The PDK used here is ASAP7 with modified .lib files: the timing, capacitance and power values were changed, while the .lef, .gds and wire RC files are unchanged. All results below are for the modified .lib, and differ from what the original PDK gives.

--- src/rtl/multi_vc_input_buffer.sv ---
// rtl/multi_vc_input_buffer.sv - per-VC FWFT flit FIFOs with IDLE/VA/ACTIVE packet FSM
// Define MULTI_VC_INPUT_BUFFER_ERR_EN to add sticky per-VC error_o flags.
package multi_vc_input_buffer_pkg;
  localparam int VC_SIZE   = 2;
  localparam int DATA_SIZE = 16;

  typedef enum logic [2:0] {HEAD, BODY, TAIL, HEADTAIL, EMPTY} flit_label_t;
  typedef enum logic [2:0] {LOCAL, NORTH, SOUTH, WEST, EAST} port_t;

  typedef struct packed {
    flit_label_t          flit_label;
    logic [VC_SIZE-1:0]   vc_id;
    logic [DATA_SIZE-1:0] data;
  } flit_t;
endpackage

module multi_vc_input_buffer
  import multi_vc_input_buffer_pkg::*;
#(
  parameter int BUFFER_SIZE = 8,
  parameter int VC_NUM      = 2
) (
  input  logic               clk,
  input  logic               rst,
  input  flit_t              data_i,
  input  logic               write_i,
  input  logic [VC_NUM-1:0]  read_i,
  input  port_t              out_port_i,
  input  logic [VC_SIZE-1:0] vc_new_i,
  input  logic [VC_NUM-1:0]  vc_valid_i,
  output flit_t              data_o [VC_NUM],
  output logic [VC_NUM-1:0]  is_full_o,
  output logic [VC_NUM-1:0]  is_empty_o,
  output port_t              out_port_o [VC_NUM],
  output logic [VC_NUM-1:0]  vc_request_o
`ifdef MULTI_VC_INPUT_BUFFER_ERR_EN
  ,
  output logic [VC_NUM-1:0][2:0] error_o
`endif
);
  localparam int PTR_W = $clog2(BUFFER_SIZE);
  localparam int CNT_W = PTR_W + 1;

  typedef enum logic [1:0] {S_IDLE, S_VA, S_ACTIVE} state_t;

  logic w_is_head;
  assign w_is_head = (data_i.flit_label == HEAD) || (data_i.flit_label == HEADTAIL);

  for (genvar v = 0; v < VC_NUM; v++) begin : g_vc
    flit_t              r_mem [BUFFER_SIZE];
    logic [PTR_W-1:0]   r_wr_ptr;
    logic [PTR_W-1:0]   r_rd_ptr;
    logic [CNT_W-1:0]   r_count;
    state_t             r_state;
    port_t              r_out_port;
    logic [VC_SIZE-1:0] r_vc_down;
    logic               w_wr_here;
    logic               w_label_ok;
    logic               w_full;
    logic               w_empty;
    logic               w_pop;
    logic               w_push;
    logic               w_head_is_tail;
    flit_t              w_head;

    assign w_full     = (r_count == CNT_W'(BUFFER_SIZE));
    assign w_empty    = (r_count == '0);
    assign w_wr_here  = write_i && (data_i.vc_id == VC_SIZE'(v));
    assign w_label_ok = (r_state == S_IDLE) ? w_is_head : !w_is_head;
    assign w_pop      = read_i[v] && !w_empty && (r_state == S_ACTIVE);
    // A pop on the same edge frees a slot, so a full FIFO still takes the write.
    assign w_push     = w_wr_here && w_label_ok && (!w_full || w_pop);

    always_comb begin
      w_head       = r_mem[r_rd_ptr];
      w_head.vc_id = r_vc_down;
    end
    assign w_head_is_tail = (w_head.flit_label == TAIL) || (w_head.flit_label == HEADTAIL);

    always_ff @(posedge clk) begin
      if (w_push) r_mem[r_wr_ptr] <= data_i;
    end

    always_ff @(posedge clk or negedge rst) begin
      if (!rst) begin
        r_wr_ptr   <= '0;
        r_rd_ptr   <= '0;
        r_count    <= '0;
        r_state    <= S_IDLE;
        r_out_port <= LOCAL;
        r_vc_down  <= '0;
      end else begin
        if (w_push) r_wr_ptr <= r_wr_ptr + 1'b1;
        if (w_pop)  r_rd_ptr <= r_rd_ptr + 1'b1;
        if (w_push && !w_pop)      r_count <= r_count + 1'b1;
        else if (!w_push && w_pop) r_count <= r_count - 1'b1;
        case (r_state)
          S_IDLE: if (w_push) begin
            r_state    <= S_VA;
            r_out_port <= out_port_i;
          end
          S_VA: if (vc_valid_i[v]) begin
            r_state   <= S_ACTIVE;
            r_vc_down <= vc_new_i;
          end
          S_ACTIVE: if (w_pop && w_head_is_tail) r_state <= S_IDLE;
          default: r_state <= S_IDLE;
        endcase
      end
    end

    assign data_o[v]       = w_head;
    assign is_full_o[v]    = w_full;
    assign is_empty_o[v]   = w_empty;
    assign out_port_o[v]   = r_out_port;
    assign vc_request_o[v] = (r_state == S_VA);

`ifdef MULTI_VC_INPUT_BUFFER_ERR_EN
    // Bits: {write-when-full, pop-when-empty-or-not-active, label violation}
    logic [2:0] r_err;
    always_ff @(posedge clk or negedge rst) begin
      if (!rst) r_err <= '0;
      else      r_err <= r_err | {w_wr_here && w_full && !w_pop,
                                  read_i[v] && (w_empty || (r_state != S_ACTIVE)),
                                  w_wr_here && !w_label_ok};
    end
    assign error_o[v] = r_err;
`endif
  end
endmodule

--- config.mk ---
export PLATFORM = asap7
export DESIGN_NAME = multi_vc_input_buffer
export DESIGN_NICKNAME = d
export VERILOG_FILES = /design/src/rtl/multi_vc_input_buffer.sv
export SDC_FILE = /design/constraint.sdc
export NUM_CORES = 1
export LEC_CHECK = 0
export ABC_AREA = 1
export ABC_CLOCK_PERIOD_IN_PS = 244
export BUFFER_PORTS_ARGS = -buffer_cell BUFx2_ASAP7_75t_R
export CAP_MARGIN = 15
export CORE_MARGIN = 1
export CORE_UTILIZATION = 62
export CORNER = TC
export DETAILED_ROUTE_END_ITERATION = 12
export PLACE_DENSITY_LB_ADDON = 0.05
export SLEW_MARGIN = 20
export SYNTH_ARGS = -nofsm -noshare
export SYNTH_HDL_FRONTEND = slang
export SYNTH_SLANG_ARGS = --single-unit
export TC_NLDM_LIB_FILES = /design/modified/asap7sc7p5t_AO_RVT_TT_nldm_211120.lib /design/modified/asap7sc7p5t_INVBUF_RVT_TT_nldm_220122.lib /design/modified/asap7sc7p5t_OA_RVT_TT_nldm_211120.lib /design/modified/asap7sc7p5t_SIMPLE_RVT_TT_nldm_211120.lib /design/modified/asap7sc7p5t_SEQ_RVT_TT_nldm_220123.lib
--- constraint.sdc ---
# times in ps, capacitances in fF
create_clock -name clk -period 244 [get_ports clk]
set_input_delay 24.4 -clock clk [delete_from_list [all_inputs] [get_ports clk]]
set_output_delay 24.4 -clock clk [all_outputs]
set_load 1 [all_outputs]
--- asap7_excerpts/config.mk ---
# Some lines of asap7/config.mk
# A value set with ?= is a default, which the design's own settings replace.
export DONT_USE_CELLS          = *x1p*_ASAP7* *xp*_ASAP7*
export DONT_USE_CELLS          += SDF* ICG*
export PLACE_DENSITY ?= 0.60
export MIN_ROUTING_LAYER       ?= M2
export MIN_CLK_ROUTING_LAYER   ?= M4
export MAX_ROUTING_LAYER       ?= M7
--- asap7_excerpts/tech.lef ---
# Some lines of asap7/lef/asap7_tech_1x_201209.lef
LAYER M2
  TYPE ROUTING ;
  DIRECTION HORIZONTAL ;
  WIDTH 0.018 ;
  PITCH 0.045 0.036 ;
END M2
LAYER M3
  TYPE ROUTING ;
  DIRECTION VERTICAL ;
  PITCH 0.036 ;
  WIDTH 0.018 ;
END M3
LAYER M4
  TYPE ROUTING ;
  DIRECTION HORIZONTAL ;
  PITCH 0.048 ;
  WIDTH 0.024 ;
END M4
LAYER M5
  TYPE ROUTING ;
  DIRECTION VERTICAL ;
  PITCH 0.048 ;
  WIDTH 0.024 ;
END M5
LAYER M6
  TYPE ROUTING ;
  DIRECTION HORIZONTAL ;
  PITCH 0.064 ;
  WIDTH 0.032 ;
END M6
LAYER M7
  TYPE ROUTING ;
  DIRECTION VERTICAL ;
  PITCH 0.064 ;
  WIDTH 0.032 ;
  TYPE ROUTING ;
  DIRECTION VERTICAL ;
END M7
# Some lines of asap7/lef/asap7sc7p5t_28_R_1x_220121a.lef
SITE asap7sc7p5t
  CLASS CORE ;
  SIZE 0.054 BY 0.270 ;
END asap7sc7p5t
--- asap7_excerpts/setRC.tcl ---
# Some lines of asap7/setRC.tcl
# Resistance in kohm and capacitance in fF, per um of wire. Final timing uses extracted values instead.
set_layer_rc -layer M2 -resistance 4.62311E-02 -capacitance 1.84542E-01
set_layer_rc -layer M3 -resistance 3.63251E-02 -capacitance 1.53955E-01
set_layer_rc -layer M4 -resistance 2.03083E-02 -capacitance 1.89434E-01
set_layer_rc -layer M5 -resistance 1.93005E-02 -capacitance 1.71593E-01
set_layer_rc -layer M6 -resistance 1.18619E-02 -capacitance 1.76146E-01
set_layer_rc -layer M7 -resistance 1.25311E-02 -capacitance 1.47030E-01
set_wire_rc -signal -resistance 3.23151E-02 -capacitance 1.73323E-01
set_wire_rc -clock -resistance 5.13971E-02 -capacitance 1.44549E-01
--- asap7_excerpts/modified/cells.lib ---
/* modified .lib: these are not the original PDK's values */
/* Excerpt of the modified library that the flow read. Cells: for some kinds of gate, the type with
   the most instances after synthesis of the first run. Some cells of the worst setup path after
   synthesis of the first run are included. Some of that path's arcs have their delay table, with
   only the index points near the path's slews and loads. The other tables are samples, cut to their
   first index points. All files have the units and conditions of the first. Everything else is left
   out. */
/* /design/modified/asap7sc7p5t_AO_RVT_TT_nldm_211120.lib (modified) */
library (asap7sc7p5t_AO_RVT_TT_nldm_211120) {
  delay_model : table_lookup;
  capacitive_load_unit (1,ff);
  leakage_power_unit : "1pW";
  time_unit : "1ps";
  voltage_unit : "1V";
  input_threshold_pct_fall : 50;
  input_threshold_pct_rise : 50;
  nom_voltage : 0.7;
  output_threshold_pct_fall : 50;
  output_threshold_pct_rise : 50;
  slew_lower_threshold_pct_fall : 10;
  slew_lower_threshold_pct_rise : 10;
  slew_upper_threshold_pct_fall : 90;
  slew_upper_threshold_pct_rise : 90;
  lu_table_template (delay_template_7x7_x1) {
    variable_1 : input_net_transition;
    variable_2 : total_output_net_capacitance;
  }
  power_lut_template (power_template_7x7_x1) {
    variable_1 : input_transition_time;
    variable_2 : total_output_net_capacitance;
  }
  cell (AOI21x1_ASAP7_75t_R) {
    area : 0.11664;
    leakage_power () {
      value : 120.611;
    }
    pin (Y) {
      direction : output;
      function : "(!A1 * !B) + (!A2 * !B)";
      max_capacitance : 23.04;
      timing () {
        related_pin : "A2";
        timing_sense : negative_unate;
        timing_type : combinational;
        cell_fall (delay_template_7x7_x1) {
          index_1 ("10, 20, 40, 80");
          index_2 ("0.72, 1.44, 2.88");
          values ( \
            "5.9562, 7.35187, 10.0893", \
            "7.23683, 8.81852, 11.6825", \
            "9.16133, 11.0744, 14.4096", \
            "11.7283, 14.2496, 18.4321" \
          );
        }
      }
      internal_power () {
        related_pin : "B";
        when : "(!A1 * !A2)";
        rise_power (power_template_7x7_x1) {
          index_1 ("5, 10, 20");
          index_2 ("0.36, 0.72, 1.44");
          values ( \
            "0.200389, 0.203507, 0.207312", \
            "0.19585, 0.199729, 0.203237", \
            "0.195644, 0.195595, 0.196813" \
          );
        }
      }
    }
    pin (A1) {
      direction : input;
      capacitance : 1.05689;
      rise_capacitance : 1.04389;
      fall_capacitance : 1.05689;
    }
    pin (A2) {
      direction : input;
      capacitance : 0.915125;
      rise_capacitance : 0.915125;
      fall_capacitance : 0.914342;
    }
    pin (B) {
      direction : input;
      capacitance : 1.07765;
      rise_capacitance : 1.07765;
      fall_capacitance : 1.07578;
    }
  }
}
/* /design/modified/asap7sc7p5t_INVBUF_RVT_TT_nldm_220122.lib (modified) */
library (asap7sc7p5t_INVBUF_RVT_TT_nldm_211120) {
  lu_table_template (delay_template_7x7_x1) {
    variable_1 : input_net_transition;
    variable_2 : total_output_net_capacitance;
  }
  power_lut_template (power_template_7x7_x1) {
    variable_1 : input_transition_time;
    variable_2 : total_output_net_capacitance;
  }
  cell (BUFx2_ASAP7_75t_R) {
    area : 0.0729;
    leakage_power () {
      value : 122.783;
    }
    pin (Y) {
      direction : output;
      function : "A";
      max_capacitance : 92.16;
    }
    pin (A) {
      direction : input;
      capacitance : 0.411395;
      rise_capacitance : 0.411395;
      fall_capacitance : 0.411357;
    }
  }
  cell (BUFx3_ASAP7_75t_R) {
    area : 0.08748;
    pin (Y) {
      direction : output;
      function : "A";
      max_capacitance : 92.16;
      timing () {
        related_pin : "A";
        timing_sense : positive_unate;
        timing_type : combinational;
        cell_rise (delay_template_7x7_x1) {
          index_1 ("5, 10, 20, 40");
          index_2 ("1.44, 2.88, 5.76, 11.52");
          values ( \
            "13.0355, 15.0815, 18.6697, 25.3642", \
            "14.5418, 16.5776, 20.1635, 26.8656", \
            "17.3394, 19.355, 22.9168, 29.547", \
            "21.783, 23.8586, 27.4801, 34.1938" \
          );
        }
      }
    }
    pin (A) {
      direction : input;
      capacitance : 0.484784;
      rise_capacitance : 0.484784;
      fall_capacitance : 0.484766;
    }
  }
  cell (INVx1_ASAP7_75t_R) {
    area : 0.04374;
    leakage_power () {
      value : 38.3691;
    }
    pin (Y) {
      direction : output;
      function : "!A";
      max_capacitance : 46.08;
      internal_power () {
        related_pin : "A";
        rise_power (power_template_7x7_x1) {
          index_1 ("5, 10, 20");
          index_2 ("0.72, 1.44");
          values ( \
            "0.0936135, 0.0960629", \
            "0.0895025, 0.0918133", \
            "0.0880611, 0.0895217" \
          );
        }
      }
    }
    pin (A) {
      direction : input;
      capacitance : 0.619928;
      rise_capacitance : 0.619928;
      fall_capacitance : 0.619647;
    }
  }
  cell (INVx2_ASAP7_75t_R) {
    area : 0.05832;
    pin (Y) {
      direction : output;
      function : "!A";
      max_capacitance : 92.16;
      timing () {
        related_pin : "A";
        timing_sense : negative_unate;
        timing_type : combinational;
        cell_fall (delay_template_7x7_x1) {
          index_1 ("10, 20");
          index_2 ("2.88, 5.76");
          values ( \
            "7.37953, 10.8819", \
            "9.73305, 13.58" \
          );
        }
      }
    }
    pin (A) {
      direction : input;
      capacitance : 1.19281;
      rise_capacitance : 1.19281;
      fall_capacitance : 1.19161;
    }
  }
}
/* /design/modified/asap7sc7p5t_OA_RVT_TT_nldm_211120.lib (modified) */
library (asap7sc7p5t_OA_RVT_TT_nldm_211120) {
  lu_table_template (delay_template_7x7_x1) {
    variable_1 : input_net_transition;
    variable_2 : total_output_net_capacitance;
  }
  cell (OA21x2_ASAP7_75t_R) {
    area : 0.10206;
    leakage_power () {
      value : 176.044;
    }
    pin (Y) {
      direction : output;
      function : "(A1 * B) + (A2 * B)";
      max_capacitance : 92.16;
      timing () {
        related_pin : "A1";
        timing_sense : positive_unate;
        timing_type : combinational;
        cell_rise (delay_template_7x7_x1) {
          index_1 ("5, 10, 20");
          index_2 ("1.44, 2.88, 5.76");
          values ( \
            "21.6659, 25.4541, 32.029", \
            "23.2281, 27.0137, 33.5805", \
            "26.6284, 30.3565, 36.9348" \
          );
        }
      }
    }
    pin (A1) {
      direction : input;
      capacitance : 0.576871;
      rise_capacitance : 0.569031;
      fall_capacitance : 0.576871;
    }
    pin (A2) {
      direction : input;
      capacitance : 0.608287;
      rise_capacitance : 0.607281;
      fall_capacitance : 0.608287;
    }
    pin (B) {
      direction : input;
      capacitance : 0.59556;
      rise_capacitance : 0.59556;
      fall_capacitance : 0.587715;
    }
  }
}
/* /design/modified/asap7sc7p5t_SIMPLE_RVT_TT_nldm_211120.lib (modified) */
library (asap7sc7p5t_SIMPLE_RVT_TT_nldm_211120) {
  lu_table_template (delay_template_7x7_x1) {
    variable_1 : input_net_transition;
    variable_2 : total_output_net_capacitance;
  }
  cell (AND2x2_ASAP7_75t_R) {
    area : 0.08748;
    leakage_power () {
      value : 128.816;
    }
    pin (Y) {
      direction : output;
      function : "(A * B)";
      max_capacitance : 92.16;
      timing () {
        related_pin : "A";
        timing_sense : positive_unate;
        timing_type : combinational;
        cell_rise (delay_template_7x7_x1) {
          index_1 ("5, 10, 20");
          index_2 ("1.44, 2.88");
          values ( \
            "22.9573, 27.1906", \
            "24.3883, 28.6088", \
            "27.1157, 31.329" \
          );
        }
      }
    }
    pin (A) {
      direction : input;
      capacitance : 0.401161;
      rise_capacitance : 0.401161;
      fall_capacitance : 0.390185;
    }
    pin (B) {
      direction : input;
      capacitance : 0.436847;
      rise_capacitance : 0.436601;
      fall_capacitance : 0.436847;
    }
  }
  cell (FAx1_ASAP7_75t_R) {
    area : 0.20412;
    leakage_power () {
      value : 169.751;
    }
    pin (CON) {
      direction : output;
      function : "(!A * !B) + (!A * !CI) + (!B * !CI)";
      max_capacitance : 46.08;
      timing () {
        related_pin : "A";
        timing_sense : negative_unate;
        timing_type : combinational;
        cell_rise (delay_template_7x7_x1) {
          index_1 ("5, 10");
          index_2 ("0.72, 1.44, 2.88");
          values ( \
            "12.629, 16.3337, 23.7026", \
            "13.681, 17.421, 24.7809" \
          );
        }
      }
    }
    pin (SN) {
      direction : output;
      function : "(A * B * !CI) + (A * !B * CI) + (!A * B * CI) + (!A * !B * !CI)";
      max_capacitance : 46.08;
    }
    pin (A) {
      direction : input;
      capacitance : 1.53465;
      rise_capacitance : 1.53156;
      fall_capacitance : 1.53465;
    }
    pin (B) {
      direction : input;
      capacitance : 1.67724;
      rise_capacitance : 1.67652;
      fall_capacitance : 1.67724;
    }
    pin (CI) {
      direction : input;
      capacitance : 1.25535;
      rise_capacitance : 1.25353;
      fall_capacitance : 1.25535;
    }
  }
  cell (NAND2x1_ASAP7_75t_R) {
    area : 0.08748;
    leakage_power () {
      value : 115.869;
    }
    pin (Y) {
      direction : output;
      function : "(!A) + (!B)";
      max_capacitance : 46.08;
      timing () {
        related_pin : "A";
        timing_sense : negative_unate;
        timing_type : combinational;
        cell_rise (delay_template_7x7_x1) {
          index_1 ("20, 40");
          index_2 ("0.72, 1.44, 2.88");
          values ( \
            "16.2232, 19.3171, 25.3257", \
            "21.9714, 26.0799, 33.1096" \
          );
        }
      }
    }
    pin (A) {
      direction : input;
      capacitance : 0.693128;
      rise_capacitance : 0.693128;
      fall_capacitance : 0.66778;
    }
    pin (B) {
      direction : input;
      capacitance : 0.693232;
      rise_capacitance : 0.69219;
      fall_capacitance : 0.693232;
    }
  }
  cell (NOR2x1_ASAP7_75t_R) {
    area : 0.08748;
    leakage_power () {
      value : 77.9597;
    }
    pin (Y) {
      direction : output;
      function : "(!A * !B)";
      max_capacitance : 46.08;
    }
    pin (A) {
      direction : input;
      capacitance : 0.881197;
      rise_capacitance : 0.848094;
      fall_capacitance : 0.881197;
    }
    pin (B) {
      direction : input;
      capacitance : 0.895118;
      rise_capacitance : 0.895118;
      fall_capacitance : 0.892945;
    }
  }
  cell (NOR2x2_ASAP7_75t_R) {
    area : 0.1458;
    pin (Y) {
      direction : output;
      function : "(!A * !B)";
      max_capacitance : 92.16;
      timing () {
        related_pin : "A";
        timing_sense : negative_unate;
        timing_type : combinational;
        cell_fall (delay_template_7x7_x1) {
          index_1 ("20, 40");
          index_2 ("1.44, 2.88");
          values ( \
            "11.5485, 13.9621", \
            "15.3451, 18.6238" \
          );
        }
      }
    }
    pin (A) {
      direction : input;
      capacitance : 1.6991;
      rise_capacitance : 1.63912;
      fall_capacitance : 1.6991;
    }
    pin (B) {
      direction : input;
      capacitance : 1.80473;
      rise_capacitance : 1.80473;
      fall_capacitance : 1.7983;
    }
  }
  cell (OR3x1_ASAP7_75t_R) {
    area : 0.08748;
    leakage_power () {
      value : 70.1384;
    }
    pin (Y) {
      direction : output;
      function : "(A) + (B) + (C)";
      max_capacitance : 46.08;
      timing () {
        related_pin : "A";
        timing_sense : positive_unate;
        timing_type : combinational;
        cell_rise (delay_template_7x7_x1) {
          index_1 ("5, 10");
          index_2 ("0.72, 1.44, 2.88");
          values ( \
            "8.7811, 10.8009, 14.6393", \
            "9.88706, 11.903, 15.7475" \
          );
        }
      }
    }
    pin (A) {
      direction : input;
      capacitance : 0.526443;
      rise_capacitance : 0.526443;
      fall_capacitance : 0.524577;
    }
    pin (B) {
      direction : input;
      capacitance : 0.492225;
      rise_capacitance : 0.482151;
      fall_capacitance : 0.492225;
    }
    pin (C) {
      direction : input;
      capacitance : 0.49248;
      rise_capacitance : 0.481466;
      fall_capacitance : 0.49248;
    }
  }
  cell (TIEHIx1_ASAP7_75t_R) {
    area : 0.04374;
    leakage_power () {
      value : 0.613783;
    }
    pin (H) {
      direction : output;
      function : "1";
    }
  }
  cell (XOR2x2_ASAP7_75t_R) {
    area : 0.16038;
    leakage_power () {
      value : 256.046;
    }
    pin (Y) {
      direction : output;
      function : "(A * !B) + (!A * B)";
      max_capacitance : 92.16;
      timing () {
        related_pin : "A";
        timing_sense : positive_unate;
        timing_type : combinational;
        when : "!B";
        cell_rise (delay_template_7x7_x1) {
          index_1 ("5, 10");
          index_2 ("1.44, 2.88, 5.76");
          values ( \
            "25.757, 30.1253, 37.6118", \
            "27.1058, 31.4711, 38.9575" \
          );
        }
      }
    }
    pin (A) {
      direction : input;
      capacitance : 0.773503;
      rise_capacitance : 0.704883;
      fall_capacitance : 0.773503;
    }
    pin (B) {
      direction : input;
      capacitance : 0.816506;
      rise_capacitance : 0.816506;
      fall_capacitance : 0.810043;
    }
  }
}
/* /design/modified/asap7sc7p5t_SEQ_RVT_TT_nldm_220123.lib (modified) */
library (asap7sc7p5t_SEQ_RVT_TT_nldm_220123) {
  lu_table_template (delay_template_7x7) {
    variable_1 : input_net_transition;
    variable_2 : total_output_net_capacitance;
  }
  power_lut_template (passive_power_template_7x1) {
    variable_1 : input_transition_time;
  }
  cell (DFFASRHQNx1_ASAP7_75t_R) {
    area : 0.37908;
    pin (QN) {
      direction : output;
      function : "IQN";
      max_capacitance : 46.08;
      timing () {
        related_pin : "CLK";
        timing_sense : non_unate;
        timing_type : rising_edge;
        cell_fall (delay_template_7x7) {
          index_1 ("5, 10, 20");
          index_2 ("0.72, 1.44, 2.88");
          values ( \
            "40.2836, 44.7624, 51.7564", \
            "41.6014, 46.0906, 53.088", \
            "44.1866, 48.677, 55.6758" \
          );
        }
      }
    }
    pin (CLK) {
      direction : input;
      capacitance : 0.416609;
      rise_capacitance : 0.416609;
      fall_capacitance : 0.414986;
    }
    pin (D) {
      direction : input;
      capacitance : 0.505511;
      rise_capacitance : 0.505511;
      fall_capacitance : 0.50288;
    }
    pin (RESETN) {
      direction : input;
      capacitance : 0.665811;
      rise_capacitance : 0.665811;
      fall_capacitance : 0.663592;
    }
    pin (SETN) {
      direction : input;
      capacitance : 0.971505;
      rise_capacitance : 0.969516;
      fall_capacitance : 0.971505;
    }
    ff (IQN,IQNN) {
      clear : "!SETN";
      clocked_on : "CLK";
      next_state : "!D";
      preset : "!RESETN";
    }
  }
  cell (DFFHQNx1_ASAP7_75t_R) {
    area : 0.2916;
    leakage_power () {
      value : 229.737;
    }
    pin (QN) {
      direction : output;
      function : "IQN";
      max_capacitance : 46.08;
    }
    pin (CLK) {
      direction : input;
      capacitance : 0.427262;
      rise_capacitance : 0.42702;
      fall_capacitance : 0.427262;
      internal_power () {
        when : "(!D * !QN)";
        fall_power (passive_power_template_7x1) {
          index_1 ("5, 10");
          values ( \
            "0.476285, 0.473436" \
          );
        }
      }
    }
    pin (D) {
      direction : input;
      capacitance : 0.50294;
      rise_capacitance : 0.50294;
      fall_capacitance : 0.500135;
    }
    ff (IQN,IQNN) {
      clocked_on : "CLK";
      next_state : "!D";
    }
  }
}
Results with the modified .lib:
# Use of the excerpt's cells after synthesis of the first run
[synth_cells_by_type]
columns = ["lib_cell", "n", "area_um2"]
rows = [
  ["AOI21x1", 621, 72.433],
  ["INVx1", 369, 16.140],
  ["DFFHQNx1", 304, 88.646],
  ["BUFx2", 110, 8.019],
  ["NOR2x1", 54, 4.724],
  ["OA21x2", 52, 5.307],
  ["DFFASRHQNx1", 34, 12.889],
  ["OR3x1", 29, 2.537],
  ["AND2x2", 20, 1.750],
  ["BUFx3", 18, 1.575],
  ["NOR2x2", 14, 2.041],
  ["NAND2x1", 10, 0.875],
  ["XOR2x2", 9, 1.443],
  ["INVx2", 6, 0.350],
  ["FAx1", 2, 0.408],
  ["TIEHIx1", 1, 0.044],
  ["types not in the excerpt (20)", 288, 36.421],
  ["all cells", 1941, 255.602],
]

# Slew, load and delay along the worst setup path after synthesis of the first run
# Ideal clock, no wire load.
[synth_path_start]
kind = "register to register"
launch_clock_arrival_ps = 0.0
[synth_arcs]
columns = ["lib_cell", "arc", "edge_in_out", "in_slew_ps", "load_fF", "cell_delay_ps"]
rows = [
  ["DFFASRHQNx1", "CLK -> QN", "rise -> fall", 0.0, 2.62, 49.2],
  ["NAND2x1", "A -> Y", "fall -> rise", 27.9, 2.17, 25.2],
  ["NOR2x2", "A -> Y", "rise -> fall", 30.0, 1.72, 14.0],
  ["AOI21x1", "A2 -> Y", "fall -> rise", 13.7, 1.19, 9.6],
  ["INVx2", "A -> Y", "rise -> fall", 12.1, 4.56, 9.9],
  ["AOI211x1", "B -> Y", "fall -> rise", 13.1, 0.48, 9.0],
  ["BUFx3", "A -> Y", "rise -> rise", 12.5, 3.73, 18.3],
  ["BUFx3", "A -> Y", "rise -> rise", 13.0, 8.22, 23.8],
  ["BUFx2", "A -> Y", "rise -> rise", 23.9, 9.15, 33.5],
  ["AOI21x1", "A2 -> Y", "rise -> fall", 37.1, 1.08, 9.8],
  ["AOI21x1", "B -> Y", "fall -> rise", 13.1, 0.50, 7.8],
]
[synth_path_end]
t_arrival_ps = 210.1
required_time_ps = 228.8
setup_slack_ps = 18.8

Results with the modified .lib:
==> impl_metrics.csv, run 1 <==
group,metric,value,unit
clock_network,cts_made_buffers,49,
layout,fillers,2039,
clock_network,cts_root_buf,"BUFx4",
job,maxCapViolCount,0,
routing,first_pass_iters,4,
power_and_ir_drop,comb_power_share,0.524,
grt,grt_usage,0.141,
placed_design,dpl_cell_area,264,um^2
sta,slew_headroom,0.460,
power_and_ir_drop,power_switching_share,0.413,
layout,layout.cells.non_filler,2433,
floorplanning,rows,74,
routing,wire_per_inst,2.41,um
sta,slew_viol_final,0,
sta,finalCritPeriodShare,1.20,
power_and_ir_drop,total_power,8020,uW
floorplanning,die_h,22.3,um
routing,antenna_left,0,
logic_synthesis,synth_warnings,1,
power_and_ir_drop,irDropWorstVdd,8660,uV
setup_path,worstSetupPathType,"reg -> out",
sta,max_freq,3400,MHz
routing,drt_iter0_drc,293,
floorplanning,io_pins,87,
clock_network,cts_sinks,338,
logic_synthesis,async_flop_share,0.101,
logic_synthesis,seq_area_frac_synth,0.397,
run_status,status,"finished with violations",
grt,first_global_vias,16868,
sta,clock_skew,5.85,ps
routing,wl,5870,um
logic_synthesis,synthCells,1941,
layout,syn_to_final_growth,16.5,%
power_and_ir_drop,seqPwrFrac,0.332,
run_status,violations,"setup timing",
placed_design,dp_cells,2163,
setup_path,reg2reg_slack,7,ps
grt,grt_max_degree,35,
floorplanning,core_area,405,um^2
clock_network,cts-htree-levels,2,
clock_network,clk_pin_slew,11,ps
clock_network,clk_path_buf_depth,3,
logic_synthesis,synth_flop_cell,"DFFHQNx1",
clock_network,cts_tree,"built",
layout,mostFrequentLayoutCell,"AOI21x1",
floorplanning,start_util,0.632,
layout,antenna_cells,0,
logic_synthesis,ys_types,36,
sta,fin_crit,294,ps
power_and_ir_drop,switching_power,3310,uW
logic_synthesis,syn_area,256,um^2
sta,tns,-1654,ps
setup_path,cp.arrival,270,ps
floorplanning,die_area,497,um^2
floorplanning,die_w,22.3,um
sta,setup_viol,38,
sta,hold_ws,3.31,ps
sta,rsz0062_at_grt,"yes",
routing,viasPerCell,7.61,
power_and_ir_drop,p_leak,0.241,uW
sta,hold_viol_final,0,
logic_synthesis,syn-mean-instance-area,0.132,um^2
placed_design,hpwl,3710,um
clock_network,clk_latency,82,ps
placed_design,portBuffers,86,
grt,overflow,0,
setup_path,worst_r2r_path_depth,11,
routing,num_vias,18522,
placed_design,routabilityCongestion,0.564,
layout,stdcell_area,298,um^2
power_and_ir_drop,power_density,26900,nW/um^2
layout,nets,2286,
setup_path,r2r_start,"g_vc[1].r_count[3]",
logic_synthesis,ys_seq_elements,338,
power_and_ir_drop,clkPwrFrac,0.145,
power_and_ir_drop,p_int,4710,uW
worst_hold_path,hold_class,"in -> async",
layout,mostFrequentLayoutCells,"AOI21x1, INVx1, DFFHQNx1",
setup_path,rr_endpoint,"g_vc[1].r_mem[5][5]",
setup_path,crit_required,220,ps
routing,drc,0,
sta,tightestPinTransition,173,ps
sta,setup_slack,-49.9,ps
setup_path,startpoint_type,"flip-flop",
grt,grt_pass1_wl,9030,um
setup_path,crit_path_max_fanout,8,
setup_path,crit_path_end_kind,"primary output",
layout,drive_above_1_share,0.277,
-- power by group through the flow --
stage / Sequential [uW] / Combinational, uW / Clock, uW
after CTS: 2660 / 4110 / 1160
after global routing: 2690 / 4430 / 1220
after global placement: 2700 / 3550 / 0
after floorplan: 2670 / 2960 / 0
final: 2660 / 4200 / 1160
after detailed placement: 2710 / 3590 / 0
-- cell usage after synthesis (18+ instances only) --
master	count	area [um^2]
AND2x2	20	1.75
OA22x2	19	2.77
AO221x1	38	5.54
AO21x1	111	9.71
DFFASRHQNx1	34	12.9
DFFHQNx1	304	88.6
NOR2x1	54	4.72
BUFx6f	21	3.06
OA21x2	52	5.31
INVx1	369	16.1
BUFx2	110	8.02
BUFx3	18	1.57
OR3x1	29	2.54
AOI21x1	621	72.4
-- how the worst max path moves through the flow --
| stage | slack (ps) | endpoint | depth (start not counted) | from |
|---|---|---|---|---|
| after floorplan | 19 | g_vc[0].r_mem[7][10] | 10 | g_vc[0].r_count[0] |
| after global placement | 7 | data_o[5] | 7 | g_vc[1].r_rd_ptr[0] |
| after detailed placement | 5 | data_o[5] | 7 | g_vc[1].r_rd_ptr[0] |
| after CTS | -54 | data_o[20] | 8 | g_vc[1].r_rd_ptr[0] |
| after global routing | -60 | data_o[5] | 8 | g_vc[1].r_rd_ptr[0] |
| final | -50 | data_o[5] | 8 | g_vc[1].r_rd_ptr[0] |
-- stage by stage --
stage	utilization	worst slack [ps]
6_report	0.736	-49.9
5_1_grt	0.736	-60.1
4_1_cts	0.730	-54.1
3_5_place_dp	0.653	4.96
3_3_place_gp	0.653	6.65
2_1_floorplan	-	18.8
-- critical path, stage by stage, from the launching register on --
cell         delay [ps]
DFFASRHQNx1          44
BUFx3                19
INVx4                 9
BUFx12f              16
OA21x2               25
OA21x2               18
OR3x1                19
AND2x4               22
BUFx6f               14
-- routing by layer --
| layer | global-route usage | wire [um] | share of wire |
|---|---|---|---|
| M7 | 0 | 0 | 0 |
| M6 | 0 | 0 | 0 |
| M5 | 0.0256 | 129 | 0.022 |
| M4 | 0.0240 | 588 | 0.10 |
| M3 | 0.307 | 3080 | 0.53 |
| M2 | 0.324 | 2060 | 0.35 |
-- layout make-up --
cell class | instances | area (um^2) | area share
sequential | 338 | 102 | 0.341
clock buffer | 82 | 11.8 | 0.0396
inverter | 376 | 16.8 | 0.0563
clock inverter | 3 | 0.175 | 0.000588
tap | 148 | 4.32 | 0.0145
timing repair buffer | 391 | 39.6 | 0.133
tie | 34 | 1.49 | 0.00499
timing repair inverter | 1 | 0.117 | 0.000392
multi-input combinational | 1060 | 122 | 0.409
-- cells by family (layout without fill, tap and decap cells) --
kind of cell / after synthesis / after routing / synth area share
compound gates: 895 / 895 / 0.408
buf+inv: 542 / 853 / 0.128
flops: 338 / 338 / 0.397
simple gates: 154 / 154 / 0.0603
xor+xnor: 9 / 9 / 0.00565
fa+ha+maj: 2 / 2 / 0.00160
other cells: 1 / 34 / 0.000171
-- flip-flops by register name, indices dropped and copies added, names as in the netlist --
register and cells:
g_vc.r_vc_down 4, g_vc.r_state 4, g_vc.r_out_port 6, g_vc.r_wr_ptr 6
g_vc.r_rd_ptr 6, g_vc.r_mem 304, g_vc.r_count 8
-- what timing repair did --
item	4_1_cts	5_1_grt
setup buffers	40	16
endpoints found under the setup margin	38	105
gates resized for setup	157	34
endpoints found under the hold margin	141	1
pin swaps	35	44
gates cloned	17	3
hold buffers	114	1
(Power assumes the default switching activity.)
==> run 2: changes to the inputs <==
--- a/config.mk
+++ b/config.mk
@@ -10,10 +10,11 @@
 export BUFFER_PORTS_ARGS = -buffer_cell BUFx2_ASAP7_75t_R
 export CAP_MARGIN = 15
 export CORE_MARGIN = 1
-export CORE_UTILIZATION = 62
+export CORE_UTILIZATION = 55
 export CORNER = TC
 export DETAILED_ROUTE_END_ITERATION = 12
 export PLACE_DENSITY_LB_ADDON = 0.05
+export SETUP_SLACK_MARGIN = 5.0
 export SLEW_MARGIN = 20
 export SYNTH_ARGS = -nofsm -noshare
 export SYNTH_HDL_FRONTEND = slang
Results with the modified .lib:
==> run 2 against run 1 <==
Effect of this change:
- the flow still finishes with violations (setup timing)
- via count shrank 1.4%
- maximum frequency shrank 0.90%
- sequential power about the same
- utilization shrank 8.6 points
==> impl_metrics.csv, run 2 (synthesis results as in run 1) <==
group,metric,value,unit
clock_network,cts_root_buf,"BUFx8",
setup_path,startpoint_type,"flip-flop",
sta,tns,-1474,ps
sta,tightestPinTransition,164,ps
setup_path,crit_required,220,ps
floorplanning,io_pins,87,
setup_path,reg2reg_slack,13,ps
floorplanning,die_w,23.6,um
sta,setup_slack,-52.6,ps
setup_path,worstSetupStartpoint,"g_vc[1].r_rd_ptr[0]",
layout,largest_reg_flops,304,
setup_path,worstSetupPathType,"reg -> out",
setup_path,r2r_start,"g_vc[1].r_state[0]",
sta,rsz0062_at_grt,"yes",
layout,drive_above_1_share,0.263,
clock_network,clk_latency,74,ps
worst_hold_path,min-delay-start,"data_i[17]",
routing,num_vias,18256,
grt,grt_pass1_wl,8780,um
clock_network,cts_made_buffers,23,
routing,m3_wirelength,3000,um
layout,final-seq-area,102,um^2
placed_design,pre_cts_ws,9.92,ps
layout,max_flop_register,"g_vc.r_mem",
layout,antenna_cells,0,
setup_path,crit_path_end_kind,"primary output",
clock_network,cts-htree-levels,1,
floorplanning,core_area,458,um^2
sta,finalCritPeriodShare,1.22,
layout,nets,2258,
setup_path,worst_r2r_path_depth,9,
grt,grt_usage,0.123,
layout,mostFrequentLayoutCell,"AOI21x1",
sta,slew_viol_final,0,
run_status,status,"finished with violations",
sta,clock_skew,7.10,ps
floorplanning,start_util,0.558,
clock_network,clk_path_buf_depth,3,
placed_design,portBuffers,86,
routing,first_pass_iters,4,
layout,stdcell_area,298,um^2
grt,overflow,0,
layout,syn_to_final_growth,16.5,%
sta,fin_crit,297,ps
routing,drt_iter0_drc,348,
floorplanning,die_h,23.6,um
placed_design,hpwl,3670,um
floorplanning,rows,79,
setup_path,rr_endpoint,"g_vc[1].r_mem[4][1]",
clock_network,clk_pin_slew,16,ps
setup_path,cp.arrival,272,ps
setup_path,crit_path_max_fanout,4,
sta,setup_viol,38,
placed_design,dpl_cell_area,265,um^2
routing,m4_length,462,um
clock_network,cts_tree,"built",
power_and_ir_drop,power_density,26500,nW/um^2
routing,wire_per_inst,2.45,um
power_and_ir_drop,p_leak,0.245,uW
clock_network,cts_sinks,338,
job,maxCapViolCount,0,
routing,viasPerCell,7.62,
power_and_ir_drop,irDropWorstVdd,13200,uV
layout,mostFrequentLayoutCells,"AOI21x1, INVx1, DFFHQNx1",
worst_hold_path,hold_class,"in -> reg",
layout,largestRegisters,"g_vc.r_mem x304, g_vc.r_count x8",
routing,wl_m2,2260,um
grt,first_global_vias,16247,
grt,grt_max_degree,39,
layout,multi_input_area,123,um^2
worst_hold_path,hold-path-cell-count,7,
worst_hold_path,whs_endpoint,"g_vc[1].r_state[0]",
floorplanning,die_area,555,um^2
routing,antenna_left,0,
layout,fillers,2425,
run_status,violations,"setup timing",
placed_design,routabilityCongestion,0.550,
routing,drc,0,
sta,hold_ws,3.75,ps
routing,wl,5860,um
sta,slew_headroom,0.486,
sta,max_freq,3370,MHz
sta,hold_viol_final,0,
[run 2: worst max-delay path, stage by stage, from the launching register on]
cell	delay (ps)
DFFASRHQNx1	46
BUFx3	20
INVx4	8
NOR2x2	10
BUFx6f	18
BUFx3	16
AO22x1	17
OR3x1	20
AND2x2	24
BUFx3	15
[run 2: per-stage QoR]
| step | util | instances | total power [uW] |
|---|---|---|---|
| final | 0.650 | 2395 | 7890 |
| after detailed placement | 0.578 | 2172 | 6270 |
| after CTS | 0.636 | 2362 | 7800 |
| after global placement | 0.578 | 2172 | 6230 |
| after global routing | 0.650 | 2395 | 8200 |
| after floorplan | - | 1974 | 5620 |
[run 2: power breakdown]
| part | switching [uW] | internal [uW] |
|---|---|---|
| logic | 2480 | 1730 |
| clock network | 544 | 480 |
| registers | 293 | 2370 |
[run 2: timing repair]
action / 4_1_cts / 5_1_grt
hold buffers: 90 / 1
gates cloned: 25 / 12
hold endpoints to repair: 79 / 1
setup buffers: 38 / 21
pin swaps: 46 / 38
gates resized for setup: 149 / 59
setup endpoints to repair: 38 / 232
[run 2: cell type report]
class | instances | area share
inverters | 376 | 0.0562
flip-flops and latches | 338 | 0.341
clock buffers | 33 | 0.0276
repair buffers | 386 | 0.139
repair inverters | 1 | 0.000343
clock inverters | 6 | 0.00157
multi-input cells | 1063 | 0.414
tie cells | 34 | 0.00499
well taps | 158 | 0.0155
[run 2: worst max path at each step]
stage                                end  slack, ps  depth (start not counted)
global route                   data_o[9]        -63                          9
finish                        data_o[20]        -53                          9
CTS                           data_o[14]        -46                          9
floorplan           g_vc[0].r_mem[7][10]         19                         10
global placement     g_vc[1].r_mem[1][7]         11                         10
detailed placement            data_o[20]         10                          7
[run 2: metal layers]
metal	part of all wire	GRT usage	up-vias
M1	-	-	6925
M2	0.39	0.295	10275
M3	0.51	0.265	946
M4	0.079	0.0154	110
M5	0.022	0.0175	0
M6	0	0	0
M7	0	0	-
==> run 3: changes to the inputs <==
--- a/config.mk
+++ b/config.mk
@@ -13,6 +13,7 @@
 export CORE_UTILIZATION = 55
 export CORNER = TC
 export DETAILED_ROUTE_END_ITERATION = 12
+export HOLD_SLACK_MARGIN = 12.0
 export PLACE_DENSITY_LB_ADDON = 0.05
 export SETUP_SLACK_MARGIN = 5.0
 export SLEW_MARGIN = 20
Results with the modified .lib:
==> run 3 against run 2 <==
Effect of this change:
- clock skew grew 0.41 ps
- clock power barely moved
- routed wire length grew 0.24%
- global-route usage is 0.054 points higher
- combinational power hardly changed
- non-clock buffer count is 27 higher
- setup slack got worse by 1.4 ps
- sequential cell count unchanged
- utilization is 0.42 points higher
- the run still ends with setup timing unresolved
- critical endpoint unchanged
- first-iteration DRC count decreased by 14%
- clock-buffer cell count did not move
- power about the same
==> impl_metrics.csv, run 3 (synthesis results as in run 1) <==
group,metric,value,unit
sta,setup_viol,38,
grt,grt_pass1_wl,8830,um
worst_hold_path,hold_class,"in -> async",
setup_path,rr_endpoint,"g_vc[0].r_mem[1][14]",
placed_design,hpwl,3670,um
setup_path,crit_required,220,ps
placed_design,pre_cts_ws,9.92,ps
clock_network,clk_pin_slew,13,ps
power_and_ir_drop,irDropWorstVdd,13200,uV
setup_path,crit_path_max_fanout,4,
grt,grt_max_degree,39,
layout,largest_reg_flops,304,
layout,syn_to_final_growth,17.2,%
sta,tightestPinTransition,165,ps
sta,finalCritPeriodShare,1.22,
routing,first_pass_iters,4,
routing,wire_per_inst,2.42,um
layout,max_flop_register,"g_vc.r_mem",
run_status,status,"finished with violations",
clock_network,clk_latency,74,ps
sta,max_freq,3360,MHz
power_and_ir_drop,switching_power,3320,uW
floorplanning,die_h,23.6,um
routing,viasPerCell,7.54,
sta,rsz0062_at_grt,"yes",
clock_network,clk_path_buf_depth,3,
routing,num_vias,18266,
power_and_ir_drop,power_density,26400,nW/um^2
power_and_ir_drop,p_int,4580,uW
routing,wl,5870,um
setup_path,r2r_start,"g_vc[0].r_state[1]",
layout,drive_above_1_share,0.272,
floorplanning,core_area,458,um^2
power_and_ir_drop,seqPwrFrac,0.337,
sta,fin_crit,298,ps
power_and_ir_drop,clkPwrFrac,0.130,
layout,antenna_cells,0,
clock_network,cts_root_buf,"BUFx8",
clock_network,cts_made_buffers,23,
sta,slew_viol_final,0,
placed_design,routabilityCongestion,0.550,
floorplanning,rows,79,
run_status,violations,"setup timing",
floorplanning,die_area,555,um^2
layout,nets,2285,
sta,hold_viol_final,0,
floorplanning,io_pins,87,
layout,fillers,2406,
setup_path,endpoint,"data_o[20]",
sta,hold_ws,13.4,ps
clock_network,cts-htree-levels,1,
setup_path,worstSetupPathType,"reg -> out",
setup_path,reg2reg_slack,15,ps
sta,slew_headroom,0.485,
placed_design,portBuffers,86,
sta,clock_skew,7.52,ps
floorplanning,start_util,0.558,
floorplanning,die_w,23.6,um
setup_path,startpoint_type,"flip-flop",
layout,largestRegisters,"g_vc.r_mem x304, g_vc.r_count x8",
sta,setup_slack,-54.0,ps
setup_path,worstSetupStartpoint,"g_vc[1].r_rd_ptr[0]",
power_and_ir_drop,p_leak,0.247,uW
grt,overflow,0,
routing,drc,0,
layout,mostFrequentLayoutCells,"AOI21x1, INVx1, DFFHQNx1",
grt,grt_usage,0.123,
layout,fin_util,0.654,
setup_path,cp.arrival,274,ps
power_and_ir_drop,comb_power_share,0.533,
setup_path,crit_path_end_kind,"primary output",
setup_path,worst_r2r_path_depth,7,
routing,drt_iter0_drc,300,
power_and_ir_drop,power_switching_share,0.420,
layout,mostFrequentLayoutCell,"AOI21x1",
routing,antenna_left,0,
grt,first_global_vias,16379,
clock_network,cts_sinks,338,
job,maxCapViolCount,0,
clock_network,cts_tree,"built",
run 3: cell types whose count changed in the layout (fill, tap and decap cells not counted):
cell | before | now
BUFx2 | 143 | 170
BUFx3 | 128 | 129
BUFx4f | 16 | 15
run 3: worst min path at each step:
stage | start | endpoint | slack (ps) | depth (start not counted)
2_1_floorplan | rst | g_vc[0].r_count[0] | 8 | 0
3_3_place_gp | g_vc[1].r_mem[2][20] | g_vc[1].r_mem[2][20] | 42 | 3
3_5_place_dp | data_i[8] | g_vc[0].r_mem[2][8] | 42 | 2
4_1_cts | rst | g_vc[0].r_count[2] | 13 | 4
5_1_grt | rst | g_vc[0].r_count[2] | 13 | 4
6_report | rst | g_vc[0].r_count[2] | 13 | 4
run 3: area by class of cell:
class / count / area [um^2] / area share
multi-input cells: 1063 / 123 / 0.411
flip-flops and latches: 338 / 102 / 0.339
repair buffers: 413 / 43.3 / 0.144
inverters: 376 / 16.7 / 0.0558
clock buffers: 33 / 8.21 / 0.0274
well taps: 158 / 4.61 / 0.0154
tie cells: 34 / 1.49 / 0.00496
clock inverters: 6 / 0.467 / 0.00156
repair inverters: 1 / 0.102 / 0.000341
run 3: per-layer routing:
metal / vias to the layer above / global-route usage / wire, um
M7: - / 0 / 0
M6: 0 / 0 / 0
M5: 0 / 0.0176 / 128
M4: 104 / 0.0150 / 459
M3: 920 / 0.268 / 3020
M2: 10263 / 0.295 / 2270
M1: 6979 / - / -
run 3: timing repair:
action / in CTS / in global routing
gates cloned: 25 / 12
hold buffers: 118 / 0
hold endpoints to repair: 167 / 0
pin swaps: 46 / 38
setup endpoints to repair: 38 / 239
resized for setup: 149 / 58
setup buffers: 38 / 21
run 3: power by group through the flow:
stage / clock network (uW) / registers, uW / logic [uW]
6_report: 1020 / 2660 / 4210
5_1_grt: 1080 / 2690 / 4440
4_1_cts: 1030 / 2660 / 4110
3_5_place_dp: 0 / 2700 / 3560
3_3_place_gp: 0 / 2700 / 3530
2_1_floorplan: 0 / 2670 / 2960
run 3: per-stage QoR:
step / cell area (um^2) / total power (uW) / instances / setup TNS, ps
floorplan: 257 / 5620 / 1974 / 0
global placement: 265 / 6230 / 2172 / 0
detailed placement: 265 / 6270 / 2172 / 0
CTS: 294 / 7810 / 2390 / -1362
global route: 300 / 8210 / 2422 / -1838
finish: 300 / 7900 / 2422 / -1515
run 3: worst max-delay path, cell delays in order (launching register included):
cell,delay (ps)
DFFASRHQNx1,47
BUFx3,20
INVx4,8
NOR2x2,10
BUFx6f,18
BUFx3,16
AO22x1,17
OR3x1,20
AND2x2,24
BUFx3,15
